--- src/rtl/alu_pkg.sv ---
// Shared ALU definitions: reduction FSM states and flag bit positions.
package alu_pkg;

  typedef enum logic [1:0] {
    StIdle,
    StAccum,
    StDone
  } red_state_e;

  // Bit positions of the V/Z/N flags, shared with the ALU flag register.
  localparam int unsigned RedFlagV    = 0;
  localparam int unsigned RedFlagZ    = 1;
  localparam int unsigned RedFlagN    = 2;
  localparam int unsigned RedNumFlags = 3;

endpackage

--- src/rtl/red_lane_sum.sv ---
// Combinational sum of LANES lane pairs, each extended to ACC_W per mode.
module red_lane_sum
  import alu_pkg::*;
#(
  parameter int unsigned LANE_W = 8,
  parameter int unsigned LANES  = 1,
  parameter int unsigned ACC_W  = 11
) (
  input  logic [LANES*LANE_W-1:0] a,
  input  logic [LANES*LANE_W-1:0] b,
  input  logic                    signed_md,
  output logic [ACC_W-1:0]        sum
);

  function automatic logic [ACC_W-1:0] ext_lane(input logic [LANE_W-1:0] v, input logic md);
    return {{(ACC_W - LANE_W){md & v[LANE_W-1]}}, v};
  endfunction

  // Add every extended lane of both operands; ACC_W is wide enough that this never wraps.
  always_comb begin
    sum = '0;
    for (int i = 0; i < LANES; i++) begin
      sum = sum + ext_lane(a[i*LANE_W +: LANE_W], signed_md)
                + ext_lane(b[i*LANE_W +: LANE_W], signed_md);
    end
  end

endmodule

--- src/rtl/alu_red_seq.sv ---
// Multi-cycle lane-sum reduction with valid/ready handshakes and V/Z/N flags.
module alu_red_seq
  import alu_pkg::*;
#(
  parameter int unsigned DATA_W        = 16,
  parameter int unsigned LANE_W        = 8,
  parameter int unsigned RES_W         = 16,
  parameter int unsigned LANES_PER_CYC = 1
) (
  input  logic              clk,
  input  logic              rst_n,
  input  logic              in_valid,
  output logic              in_ready,
  input  logic [DATA_W-1:0] a,
  input  logic [DATA_W-1:0] b,
  input  logic              signed_md,
  output logic              out_valid,
  input  logic              out_ready,
  output logic [RES_W-1:0]  result,
  output logic              ovfl,
  output logic              zero,
  output logic              sign
);

  localparam int unsigned NUM_LANES = DATA_W / LANE_W;
  localparam int unsigned ACC_W     = LANE_W + $clog2(2 * NUM_LANES) + 1;
  localparam int unsigned STEPS     = NUM_LANES / LANES_PER_CYC;
  localparam int unsigned CNT_W     = $clog2(STEPS + 1);
  localparam int unsigned SLICE_W   = LANES_PER_CYC * LANE_W;
  // One bit wider than both sum and result so range checks see a true sign bit.
  localparam int unsigned WIDE_W    = ((ACC_W > RES_W) ? ACC_W : RES_W) + 1;

  red_state_e             state_q, state_d;
  logic [DATA_W-1:0]      a_q, a_d;
  logic [DATA_W-1:0]      b_q, b_d;
  logic                   md_q, md_d;
  logic [ACC_W-1:0]       acc_q, acc_d;
  logic [CNT_W-1:0]       cnt_q, cnt_d;
  logic [RES_W-1:0]       result_q, result_d;
  logic [RedNumFlags-1:0] flags_q, flags_d;

  logic [ACC_W-1:0]       partial;
  logic [WIDE_W-1:0]      wide;
  logic                   range_ovf;

  // Operands are shifted down each step, so the adder always sees the low slice.
  red_lane_sum #(
    .LANE_W (LANE_W),
    .LANES  (LANES_PER_CYC),
    .ACC_W  (ACC_W)
  ) u_lane_sum (
    .a         (a_q[SLICE_W-1:0]),
    .b         (b_q[SLICE_W-1:0]),
    .signed_md (md_q),
    .sum       (partial)
  );

  // Extend the exact sum and test whether it fits the signed/unsigned RES_W range.
  always_comb begin
    wide = {{(WIDE_W - ACC_W){md_q & acc_q[ACC_W-1]}}, acc_q};
    if (md_q) begin
      range_ovf = !((&wide[WIDE_W-1:RES_W-1]) || !(|wide[WIDE_W-1:RES_W-1]));
    end else begin
      range_ovf = |wide[WIDE_W-1:RES_W];
    end
  end

  // FSM next state, datapath updates and handshake outputs.
  always_comb begin
    state_d   = state_q;
    a_d       = a_q;
    b_d       = b_q;
    md_d      = md_q;
    acc_d     = acc_q;
    cnt_d     = cnt_q;
    result_d  = result_q;
    flags_d   = flags_q;
    in_ready  = 1'b0;
    out_valid = 1'b0;
    case (state_q)
      StIdle: begin
        in_ready = 1'b1;
        if (in_valid) begin
          a_d     = a;
          b_d     = b;
          md_d    = signed_md;
          acc_d   = '0;
          cnt_d   = '0;
          state_d = StAccum;
        end
      end
      StAccum: begin
        if (cnt_q == CNT_W'(STEPS)) begin
          // Accumulation complete: register result and flags together.
          result_d          = wide[RES_W-1:0];
          flags_d[RedFlagV] = range_ovf;
          flags_d[RedFlagZ] = (wide[RES_W-1:0] == '0);
          flags_d[RedFlagN] = wide[RES_W-1];
          state_d           = StDone;
        end else begin
          acc_d = acc_q + partial;
          a_d   = a_q >> SLICE_W;
          b_d   = b_q >> SLICE_W;
          cnt_d = cnt_q + CNT_W'(1);
        end
      end
      StDone: begin
        out_valid = 1'b1;
        if (out_ready) begin
          state_d = StIdle;
        end
      end
      default: state_d = StIdle;
    endcase
  end

  // State and datapath registers with synchronous active-low reset.
  always_ff @(posedge clk) begin
    if (!rst_n) begin
      state_q  <= StIdle;
      a_q      <= '0;
      b_q      <= '0;
      md_q     <= 1'b0;
      acc_q    <= '0;
      cnt_q    <= '0;
      result_q <= '0;
      flags_q  <= '0;
    end else begin
      state_q  <= state_d;
      a_q      <= a_d;
      b_q      <= b_d;
      md_q     <= md_d;
      acc_q    <= acc_d;
      cnt_q    <= cnt_d;
      result_q <= result_d;
      flags_q  <= flags_d;
    end
  end

  assign result = result_q;
  assign ovfl   = flags_q[RedFlagV];
  assign zero   = flags_q[RedFlagZ];
  assign sign   = flags_q[RedFlagN];

endmodule

--- config.mk ---
export PLATFORM = ihp-sg13g2
export DESIGN_NAME = alu_red_seq
export DESIGN_NICKNAME = d
export VERILOG_FILES = /design/src/rtl/alu_pkg.sv /design/src/rtl/red_lane_sum.sv /design/src/rtl/alu_red_seq.sv
export SDC_FILE = /design/constraint.sdc
export NUM_CORES = 1
export LEC_CHECK = 0
export BUFFER_PORTS_ARGS = -buffer_cell sg13g2_buf_2
export CAP_MARGIN = 20
export CELL_PAD_IN_SITES_DETAIL_PLACEMENT = 0
export CELL_PAD_IN_SITES_GLOBAL_PLACEMENT = 1
export CORE_MARGIN = 22
export CORE_UTILIZATION = 45
export CTS_CLUSTER_DIAMETER = 50
export DETAILED_ROUTE_END_ITERATION = 10
export PLACE_DENSITY_LB_ADDON = 0.1
export SLEW_MARGIN = 20
export SYNTH_ARGS = -nofsm -noshare
export SYNTH_HDL_FRONTEND = slang
export SYNTH_HIERARCHICAL = 1
export SYNTH_SLANG_ARGS = --single-unit
export TNS_END_PERCENT = 20
--- constraint.sdc ---
create_clock -name clk -period 2.45 [get_ports clk]
set_clock_uncertainty 0.2 [all_clocks]
set_input_delay 0 -clock clk [delete_from_list [all_inputs] [get_ports clk]]
set_output_delay 0 -clock clk [all_outputs]
set_load 0.005 [all_outputs]
======== Word-level counts from Yosys, hierarchy flattened ========
Cells that the tools add are included.
cells by class
  add/sub/neg operators ................... 3
  equality and inequality tests ........... 7
  multiplexer cells ....................... 19
  bitwise operators ....................... 3
  reductions and logical operators ........ 7
operators by type and width
  kind                                                             number
  16-bit two-way mux                                               4
  16-bit case mux with 2 select lines                              2
  11-bit two-way mux                                               2
  11-bit case mux with 2 select lines                              1
  16-bit logical NOT                                               1
  11-bit adder                                                     1
  9-bit by 9-bit adder with 10-bit output                          1
  2-bit two-way mux                                                5
  2-bit != test, second input constant                             4
  2-bit case mux with 3 select lines                               1
  3-bit AND reduction                                              2
  2-bit == test, second input constant                             2
  2-bit case mux with 2 select lines                               1
  2-bit AND reduction                                              2
  1-bit bitwise AND                                                3
  1-bit two-way mux                                                3
  2-bit by 1-bit adder with 2-bit output, second input constant    1
  2-bit by 1-bit == test with 1-bit output, second input constant  1
  2-bit logical NOT                                                1
  2-bit nonzero test                                               1
word-level totals
  bits in registers ....................... 63
  bits of input ports ..................... 37
  output and inout bits ................... 21
  word-level logic and storage cells ...... 47

======== Longest topological paths before layout ========
Gate-level depths: netlist of run 1.
  depth in word-level cells ............... 5
  gate-level depth with buffers ........... 15
  depth with buffers taken out ............ 15

======== Modules after synthesis ========
The synthesis of run 1 kept the hierarchy.
by module, submodules not included
  module        instances  cells each  area each (um^2)  sequential area each (um^2)
  alu_red_seq   1          364         5685.2            2988.3
  red_lane_sum  1          67          702.1             0.0

======== Least setup slack after synthesis of run 1 ========
Ideal clock, no wire load.
  path type ............................... reg2reg
  from .................................... register a_q[1]
  to ...................................... register acc_q[9]
  setup time .............................. 0.126 ns
  arrival time ............................ 1.869 ns
  required time ........................... 2.124 ns
  setup slack ............................. 0.255 ns
  cell stages (with the launch flop) ...... 15
  buffers on the path ..................... 0
  period minus slack after synthesis ...... 2.195 ns
  cells stage by stage .................... dfrbpq_1 > a22oi_1 > o21ai_1 > a21oi_2 > a221oi_1 > xnor2_1 > nand2_1 > nand2_1 > nor3_1 > or2_1 > or4_1 > a21o_1 > and4_1 > o21ai_1 > a21oi_1
on the way
  word-level cells in the longest chain between the ends .. 4
ends and longest elaborated chain
  item                                     line                text
  start, declared                          alu_red_seq.sv:34   logic [DATA_W-1:0] a_q, a_d;
  start signal, assigned                   alu_red_seq.sv:121  a_q <= '0;
  start signal, assigned                   alu_red_seq.sv:130  a_q <= a_d;
  9-bit by 9-bit adder with 10-bit output  red_lane_sum.sv:24  + ext_lane(b[i*LANE_W +: LANE_W], signed_md);
  net partial[7]                           alu_red_seq.sv:42   logic [ACC_W-1:0] partial;
  11-bit adder                             alu_red_seq.sv:101  acc_d = acc_q + partial;
  11-bit two-way mux                       alu_red_seq.sv:93   if (cnt_q == CNT_W'(STEPS)) begin
  11-bit case mux with 2 select lines      alu_red_seq.sv:80   case (state_q)
  end signal, assigned                     alu_red_seq.sv:124  acc_q <= '0;
  end signal, assigned                     alu_red_seq.sv:133  acc_q <= acc_d;
  end, declared                            alu_red_seq.sv:37   logic [ACC_W-1:0] acc_q, acc_d;
The timed path passes the listed nets, and every way through them passes these cells. The select of a mux whose other input is x is not followed.
A chain may end at the register's enable or synchronous reset.

======== Final worst setup path of run 1 ========
  from .................................... register state_q[0]
  to ...................................... register b_q[13]
on the way
  word-level cells in the longest chain between the ends .. 3
  elaborated cells between the ends (all ways) .. 7
  those cells by class .................... 3 x eq/ne; 1 x mux; 3 x reduce/logical
ends and longest elaborated chain
  item                                                                                  line                text
  start, declared                                                                       alu_red_seq.sv:33   red_state_e state_q, state_d;
  start signal, assigned                                                                alu_red_seq.sv:120  state_q <= StIdle;
  start signal, assigned                                                                alu_red_seq.sv:129  state_q <= state_d;
  2-bit by 1-bit == test with 1-bit output / 2-bit logical NOT (equally long branches)  alu_red_seq.sv:80
  2-bit != test (no source line) / 2-bit nonzero test (equally long branches)           --
  3-bit AND reduction (no source line)                                                  --
  end signal, assigned                                                                  alu_red_seq.sv:122  b_q <= '0;
  end signal, assigned                                                                  alu_red_seq.sv:131  b_q <= b_d;
  end, declared                                                                         alu_red_seq.sv:35   logic [DATA_W-1:0] b_q, b_d;
Several ways; a longest one is shown, not always the timed one.

==> results of run 1 <==
what timing repair did:
item | in CTS | in global routing
resized for setup | 0 | 8
endpoints found under the setup margin | 0 | 4
endpoints found under the hold margin | 53 | 0
setup buffers | 0 | 6
hold buffers | 77 | 0
cell type report:
class	instances	area, sq um	share of cell area
clock inverter	3	16.3	0.00180
inverter	14	76.2	0.00840
timing repair buffer	166	2010	0.221
multi-input combinational	328	3130	0.345
tie	62	450	0.0496
clock buffer	17	392	0.0432
sequential	61	3000	0.330
per-layer routing:
layer	vias to the layer above	part of all wire	wire [microns]	track usage
Metal2	1527	0.55	8210	0.208
Metal5	-	0	0	0
Metal4	0	0.028	413	0
Metal3	81	0.42	6310	0.123
Metal1	1913	-	-	-
worst register-to-register path: stages, from the launching register on:
cell,delay [ns]
dfrbpq_1,0.22
nor2b_1,0.27
and2_1,0.25
nor2_2,0.09
buf_1,0.16
a22oi_1,0.12
dlygate4sd3_1,0.40
nor2_1,0.04
dlygate4sd3_1,0.39
synthesized netlist by cell type, types with 6 or more instances:
cell,instances
nand2_1,29
xor2_1,6
nand2b_1,6
xnor2_1,17
a221oi_1,6
dfrbpq_1,61
or2_1,6
and2_1,13
nand3_1,8
buf_1,25
nor3_1,16
inv_1,14
a22oi_1,32
o21ai_1,32
nor2_1,91
mux2_1,8
a21oi_1,33
worst max path at each step:
stage / from / end / slack, ns / depth (start not counted)
final: state_q[0] / b_q[13] / 0.19 / 8
after CTS: a_q[0] / acc_q[9] / 0.08 / 14
after global placement: a_q[1] / acc_q[9] / 0.19 / 14
after floorplan: a_q[1] / acc_q[9] / 0.25 / 14
after global routing: a_q[0] / acc_q[8] / -0.004 / 15
after detailed placement: a_q[0] / acc_q[9] / 0.1 / 14
per-stage QoR:
stage / total power [mW] / TNS [ns] / hold WS (ns) / setup WS, ns / util
3_3_place_gp: 1.74 / 0 / -0.0131 / 0.185 / 0.526
4_1_cts: 2.63 / 0 / 0.0431 / 0.0850 / 0.645
2_1_floorplan: 1.66 / 0 / -0.0942 / 0.255 / -
5_1_grt: 2.74 / -0.00448 / 0.0510 / -0.00448 / 0.650
3_5_place_dp: 1.75 / 0 / -0.00640 / 0.100 / 0.526
6_report: 2.64 / 0 / 0.0593 / 0.187 / 0.650
power by group:
| part | switching (mW) | total, mW | internal, mW |
|---|---|---|---|
| sequential | 0.0395 | 1.45 | 1.41 |
| combinational | 0.197 | 0.394 | 0.197 |
| clock | 0.294 | 0.789 | 0.495 |
| total | 0.530 | 2.64 | 2.11 |
flip-flops by register name (all words and copies together), names as in the netlist:
name	flops
a_q	16
acc_q	11
b_q	16
cnt_q	2
flags_q	2
md_q	1
result	11
state_q	2
placed cells by master (no fill, tap or decap), drive strengths merged, types with 8 or more instances in the layout:
cell type	count
tiehi	61
nand3	8
a21oi	34
buf	106
nor3	16
nand2	29
inv	17
dlygate4sd3	77
o21ai	32
a22oi	32
mux2	8
dfrbpq	61
and2	13
nor2	92
xnor2	17
kinds of logic (layout without fill, tap and decap cells):
kind of cell | Yosys count | after routing | synth area share
buffers and inverters | 40 | 200 | 0.0418
muxes | 8 | 8 | 0.0227
other | 2 | 62 | 0.00227
DFF | 61 | 61 | 0.468
and+or+nand+nor | 189 | 189 | 0.243
xor gates and xnor gates | 23 | 23 | 0.0523
AOI/OAI and AO/OA | 108 | 108 | 0.171
==> results.yml, run 1 <==
clocking:
  cts.sinks: 61
  clock_latency_ns: 0.33
  clock_path_buffers: 2
  cts_buffers: 17
  cts-htree-levels: 4
  path_clk_slew_ns: 0.03
  cts_root_buf: "buf_4"
  cts_tree: "done"
floorplanning:
  rows: 31
  die-area_sq_um: 26600
  well_tap_count: 0
  start_util: 0.458
  pin_count: 58
  die_h_microns: 163
  core_sq_um: 13900
  die_x_microns: 163
setup_path:
  path_buf_inv: 3
  worstSetupStartpointType: "flop"
  endpoint_kind: "flop"
  cp_max_fo: 8
  r2r_end: "b_q[13]"
  crit_required_ns: 2.46
  cp_cell_sequence: "nor2b_1 > and2_1 > nor2_2 > buf_1 > a22oi_1 > dlygate4sd3_1 > nor2_1 > dlygate4sd3_1"
  path_delay_family: "buffers and inverters"
  r2r_setup_slack_ns: 0.19
  cpPeakStageDelay_ns: 0.40
  crit_top_cell: "dlygate4sd3_1"
  reg2reg_from: "state_q[0]"
  r2r_cells: 8
  criticalPathCategory: "flop to flop"
  slowest_stage: "dlygate4sd3_1"
  worstPathArrival_ns: 2.28
synthesis:
  syn_avg_cell_area_sq_um: 14.8
  ys_top_cells_by_area: "dfrbpq_1 47%, nor2_1 10%, a22oi_1 5.4%"
  synthFlopType: "dfrbpq_1"
  ys_warn_count: 4
  synth_top_area_share: 0.468
  synth_seq_cells: 61
  synth_top_area_cell: "dfrbpq_1"
  ys_types: 31
  synth.cell_area_sq_um: 6390
  yosysSeqAreaShare: 0.468
  synth_cells: 431
finish:
  final_nets: 687
  syn_to_final_growth_pct: 42.0
  final_cells: 651
  fillers: 720
  fin_area_sq_um: 9070
  diodes: 0
  drive_above_1_share: 0.129
route:
  first_iter_violations: 153
  ant_nets: 0
  drc: 0
  wire_per_inst_microns: 22.9
  via_count: 3521
  dr.pass1.iters: 4
  avgViaCountPerCell: 5.41
  routed_wl_mm: 14.9
flow_run:
  maxCapViolCount: 0
pwr:
  vdd_drop_max_uv: 4010
  power_density_nw_per_um2: 291
  leakagePower_nw: 366
grt:
  grt_max_degree: 17
  gr-usage-all-layers: 0.0803
  grt_pass1_wl_mm: 24.1
  grt_pass1_vias: 3716
  grt_overflow: 0
  antenna_found_initial: 0
placed_design:
  gp_congestion: 0.518
  numPlacedInstances: 548
  portBuffers: 56
  dpl_cell_area_sq_um: 7340
  dp_hpwl_mm: 10.7
hold_path:
  worstHoldStart: "b[3]"
  whs_path_depth: 4
  hold_class: "input port to flop"
  hold_end: "b_q[3]"
sta:
  max_freq_mhz: 442
  slew_headroom: 0.879
  fin_crit_ns: 2.26
  worstMarginPinSlew_ns: 0.305
  hold_viol: 0
  setup_viol: 0
  fin_crit_sh: 0.924
  maxSlewViolCount: 0
  drv_fanout: 1
run_status:
  violations: "max-fanout violations"
  outcome: "finished, violations left"
Note: power is estimated with default switching activity, not from simulation.
==> run 2: changes to the inputs <==
Settings changed: CTS_BUF_LIST set to sg13g2_buf_8.
==> run 2 against run 1 <==
  * The run still ends with max-fanout violations unresolved
  * Sequential cell count stayed put
  * Maximum frequency is 0.24% lower
  * Via count is 3.7% lower
  * Non-clock buffer count is 40 lower
  * Setup slack worse by 0.0055 ns
  * First-iteration DRC count is 34% lower
  * Critical path type unchanged
  * Critical endpoint is now acc_q[8]
  * Highest routed layer unchanged
==> results.yml, run 2 (synthesized netlist as in run 1, its figures left out) <==
clocking:
  path_clk_slew_ns: 0.03
  clock_latency_ns: 0.23
  cts_buffers: 17
  cts_root_buf: "buf_8"
  cts.sinks: 61
  cts-htree-levels: 4
  clock_path_buffers: 2
  cts_tree: "done"
setup_path:
  r2r_setup_slack_ns: 0.18
  worstSetupStartpointType: "flop"
  endpoint_kind: "flop"
  crit_required_ns: 2.35
  reg2reg_from: "a_q[0]"
  cp_max_fo: 4
  criticalPathCategory: "flop to flop"
  r2r_cells: 15
  r2r_end: "acc_q[8]"
  crit_path_end: "acc_q[8]"
  crit_path_start: "a_q[0]"
  worstPathArrival_ns: 2.17
grt:
  grt_pass1_vias: 3539
  grt_pass1_wl_mm: 22.7
  antenna_found_initial: 0
  grt_overflow: 0
  gr-usage-all-layers: 0.0760
  grt_max_degree: 17
route:
  routed_wl_mm: 14.1
  drc: 0
  via_count: 3389
  ant_nets: 0
  first_iter_violations: 101
  avgViaCountPerCell: 5.55
  wire_per_inst_microns: 23.0
  dr.pass1.iters: 4
hold_path:
  hold_class: "flop to flop"
placed_design:
  numPlacedInstances: 548
  gp_congestion: 0.518
  dp_hpwl_mm: 10.7
  portBuffers: 56
run_status:
  violations: "max-fanout violations"
  outcome: "finished, violations left"
floorplanning:
  core_sq_um: 13900
  start_util: 0.458
  die-area_sq_um: 26600
  rows: 31
  well_tap_count: 0
  die_h_microns: 163
  pin_count: 58
  die_x_microns: 163
sta:
  slew_headroom: 0.874
  setup_viol: 0
  maxSlewViolCount: 0
  max_freq_mhz: 441
  worstMarginPinSlew_ns: 0.316
  drv_fanout: 1
  fin_crit_ns: 2.27
  fin_crit_sh: 0.926
  hold_viol: 0
finish:
  diodes: 0
  final_cells: 611
  final_nets: 647
  drive_above_1_share: 0.137
  syn_to_final_growth_pct: 32.0
  final_common_cell: "nor2_1"
  top_regs: "a_q (16), b_q (16)"
  final_util: 0.605
  final_cell_mix: "88 x nor2_1, 61 x tiehi, 57 x dfrbpq_1, 57 x buf_2, 38 x dlygate4sd3_1"
pwr:
  internal_power_mw: 2.07
  switching_share: 0.199
  vdd_drop_max_uv: 3880
  clockPowerShare: 0.307
  pwr-share-seq: 0.562
  pwr-share-comb: 0.130
  power_density_nw_per_um2: 307
  leakagePower_nw: 390
  p_sw_uw: 515
flow_run:
  maxCapViolCount: 0
## run 2: cell types whose count changed in the layout (fill, tap and decap cells not counted), sizes merged
cell and delta:
buf -1, dlygate4sd3 -39
## run 2: final cells by class
| class | count | area [sq um] |
|---|---|---|
| inverter | 14 | 76.2 |
| clock inverter | 3 | 16.3 |
| tie | 62 | 450 |
| fill | 760 | 5510 |
| sequential | 61 | 3000 |
| clock buffer | 17 | 401 |
| timing repair buffer | 126 | 1360 |
| multi-input combinational | 328 | 3130 |
## run 2: power by group through the flow
| stage | sequential (mW) | combinational, mW | clock, mW |
|---|---|---|---|
| after floorplan | 1.45 | 0.207 | 0 |
| after global placement | 1.46 | 0.281 | 0 |
| after detailed placement | 1.47 | 0.286 | 0 |
| after CTS | 1.45 | 0.325 | 0.817 |
| after global routing | 1.46 | 0.380 | 0.854 |
| final | 1.46 | 0.337 | 0.795 |
## run 2: per-stage QoR
step	total power, mW	hold slack [ns]	setup WS (ns)	instance area (sq um)	TNS (ns)
after detailed placement	1.75	-0.00640	0.100	7340	0
after global routing	2.69	0.122	-0.00813	8440	-0.00813
after floorplan	1.66	-0.0942	0.255	6820	0
final	2.59	0.0982	0.182	8440	0
after global placement	1.74	-0.0131	0.185	7340	0
after CTS	2.60	0.102	0.0855	8380	0
## run 2: per-layer routing
metal | GRT usage | wire length [microns] | vias to the layer above
Metal5 | 0 | 0 | -
Metal4 | 0 | 346 | 0
Metal3 | 0.122 | 6140 | 69
Metal2 | 0.191 | 7560 | 1487
Metal1 | - | - | 1833
## run 2: critical path, cell delays in order, from the launching register on
cell,delay (ns)
dfrbpq_2,0.20
and2_1,0.11
a221oi_1,0.11
o21ai_1,0.15
nand3_1,0.15
xnor2_1,0.14
buf_2,0.12
nor2_2,0.05
nor2_2,0.10
nor3_1,0.06
or2_1,0.11
or4_1,0.25
xnor2_1,0.13
o21ai_1,0.11
a22oi_1,0.09
nor2_1,0.06
## run 2: worst min-delay path by stage
stage	startpoint	end	slack [ns]	depth (start not counted)
floorplan	signed_md	md_q	-0.09	2
global placement	signed_md	md_q	-0.01	3
detailed placement	signed_md	md_q	-0.006	3
CTS	flags_q[1]	flags_q[1]	0.10	2
global route	b_q[15]	b_q[15]	0.12	2
finish	flags_q[1]	flags_q[1]	0.1	2
## run 2: what timing repair did
| item | in CTS | in global routing |
|---|---|---|
| endpoints found under the hold margin | 38 | 0 |
| setup endpoints to repair | 0 | 4 |
| resized for setup | 0 | 8 |
| hold buffers | 38 | 0 |
| setup buffers | 0 | 5 |
==> run 3: changes to the inputs <==
Settings changed: ABC_AREA set to 1.
==> run 3 against run 2 <==
  * The flow still finishes with violations (max-fanout violations)
  * Via count shrank 11%
  * Sequential cell count is the same
  * Critical path depth grew 7
  * Final cell count shrank 4.7%
  * Die area shrank 4.8%
  * First-iteration DRC count grew 53%
  * Core utilization grew 0.60 points
  * Sequential share of layout area grew 2.1 points
  * Non-clock buffer count shrank 7
  * Worst hold slack lost 0.068 ns
  * Maximum frequency grew 4.4%
  * Largest cell class is now sequential cells
==> results.yml, run 3 <==
clocking:
  clock_path_buffers: 2
  cts.sinks: 61
  cts_root_buf: "buf_8"
  cts-htree-levels: 4
  cts_tree: "done"
  cts_buffers: 17
  clock_latency_ns: 0.22
  path_clk_slew_ns: 0.03
  post_cts_resized: 0
floorplanning:
  rows: 30
  well_tap_count: 0
  die_h_microns: 159
  pin_count: 58
  die_x_microns: 159
  die-area_sq_um: 25300
  core_sq_um: 13000
  start_util: 0.459
synthesis:
  synth_most_common_cell: "dfrbpq_1"
  synth_top_area_cell: "dfrbpq_1"
  synth_top_area_share: 0.500
  yosysSeqAreaShare: 0.500
  syn_avg_cell_area_sq_um: 14.6
  synth_cells: 409
  synthFlopType: "dfrbpq_1"
  synth_seq_cells: 61
  synthTopCellsByCount: "61 x dfrbpq_1, 56 x nand2_1, 41 x nor2_1"
  ys_top_cells_by_area: "dfrbpq_1 50%, nand2_1 6.8%, a21oi_1 5.8%"
  ys_types: 27
  ys_warn_count: 4
  synth.cell_area_sq_um: 5970
setup_path:
  worstSetupStartpointType: "flop"
  path_buf_inv: 1
  crit_required_ns: 2.35
  endpoint_kind: "flop"
  cp_cell_sequence: "nand2_2 > o21ai_1 > nand2_1 > nand2_2 > nand2_2 > nand2_2 > nand3_1 > nand2_1 > nand2_2 > xnor2_1 > nand2_1 > inv_1 > nor2_1 > nor2b_1 > nand3_1 > nand2_1 > nand2_2 > nand2_2 > nand2_1 > nand2_1 > nand3_1 > a21oi_1"
  path_delay_family: "simple AND/OR/NAND/NOR gates"
  criticalPathCategory: "flop to flop"
  worstPathArrival_ns: 2.07
  crit_top_cell: "nand2_2"
  cpPeakStageDelay_ns: 0.21
  slowest_stage: "dfrbpq_1"
  cp_max_fo: 3
sta:
  slew_headroom: 0.893
  drv_fanout: 1
  hold_viol: 0
  maxSlewViolCount: 0
  fin_crit_sh: 0.887
  max_freq_mhz: 460
  worstMarginPinSlew_ns: 0.268
  fin_crit_ns: 2.17
  rsz0062_at_grt: "no"
  setup_viol: 0
  setup-tns-final_ns: 0
grt:
  antenna_found_initial: 0
  grt_max_degree: 17
  gr-usage-all-layers: 0.0678
  grt_pass1_vias: 3179
  grt_pass1_wl_mm: 19.5
  grt_overflow: 0
finish:
  syn_to_final_growth_pct: 33.0
  final_nets: 618
  diodes: 0
  top_regs: "a_q (16), b_q (16)"
  drive_above_1_share: 0.162
  final_cell_mix: "61 x dfrbpq_1, 61 x tiehi, 56 x nand2_1, 56 x buf_2, 41 x nor2_1"
  final_util: 0.611
  final_cells: 582
run_status:
  outcome: "finished, violations left"
  violations: "max-fanout violations"
pwr:
  power_density_nw_per_um2: 321
  vdd_drop_max_uv: 4330
  leakagePower_nw: 360
flow_run:
  maxCapViolCount: 0
placed_design:
  numPlacedInstances: 523
  dp_hpwl_mm: 9.14
  portBuffers: 56
  gp_congestion: 0.524
route:
  drc: 0
  routed_wl_mm: 12.0
  first_iter_violations: 155
  avgViaCountPerCell: 5.19
  wire_per_inst_microns: 20.6
  dr.pass1.iters: 4
  via_count: 3022
  ant_nets: 0
hold_path:
  hold_class: "input port to flop"
[run 3: final timing paths]
| kind | from | to | slack [ns] | cells after the start |
|---|---|---|---|---|
| min reg2reg | result[7] | result[7] | 0.08 | 2 |
| max reg2reg | b_q[0] | acc_q[10] | 0.28 | 22 |
| max | b_q[0] | acc_q[10] | 0.28 | 22 |
| min | in_valid | a_q[1] | 0.03 | 4 |
[run 3: layout make-up]
class	instances	area (sq um)
timing repair buffer	119	1310
sequential	61	2990
tie	62	450
inverter	35	192
multi-input combinational	285	2590
fill	712	5060
clock inverter	3	16.3
clock buffer	17	401
[run 3: cell families after synthesis]
kind of cell | after synthesis | synth area share
AO/OA/AOI/OAI | 93 | 0.149
XOR/XNOR | 14 | 0.0340
buffers and inverters | 61 | 0.0641
flip-flops | 61 | 0.500
other | 2 | 0.00243
AND/OR/NAND/NOR | 178 | 0.250
[run 3: routing by layer]
metal,routed length [microns],track usage,vias to the layer above,share of wire
Metal1,-,-,1681,-
Metal2,6640,0.174,1311,0.55
Metal3,5210,0.104,30,0.43
Metal4,155,0.00161,0,0.013
Metal5,0,0,-,0
[run 3: where the power goes]
part / switching (mW) / total, mW / internal (mW)
clock: 0.290 / 0.797 / 0.507
combinational: 0.166 / 0.305 / 0.139
sequential: 0.0298 / 1.45 / 1.42
total: 0.486 / 2.55 / 2.07
[run 3: worst register-to-register path, delay by kind of cell, from the launching register on]
family,cells,stage delay [ns]
AO/OA/AOI/OAI,2,0.19
XOR/XNOR,1,0.12
buffers and inverters,1,0.05
flip-flops,1,0.21
AND/OR/NAND/NOR,18,1.29
[run 3: through the flow]
stage | worst slack, ns | area [sq um] | hold WS [ns] | total power [mW]
2_1_floorplan | 0.497 | 6410 | -0.0716 | 1.65
3_3_place_gp | 0.333 | 6900 | -0.00575 | 1.72
3_5_place_dp | 0.281 | 6900 | -0.00225 | 1.73
4_1_cts | 0.264 | 7940 | 0.00682 | 2.57
5_1_grt | 0.00721 | 7950 | 0.0452 | 2.66
6_report | 0.277 | 7950 | 0.0301 | 2.55
[run 3: timing repair]
action	in CTS	in global routing
setup buffers	0	1
hold buffers	38	0
endpoints found under the hold margin	38	0
endpoints found under the setup margin	0	1
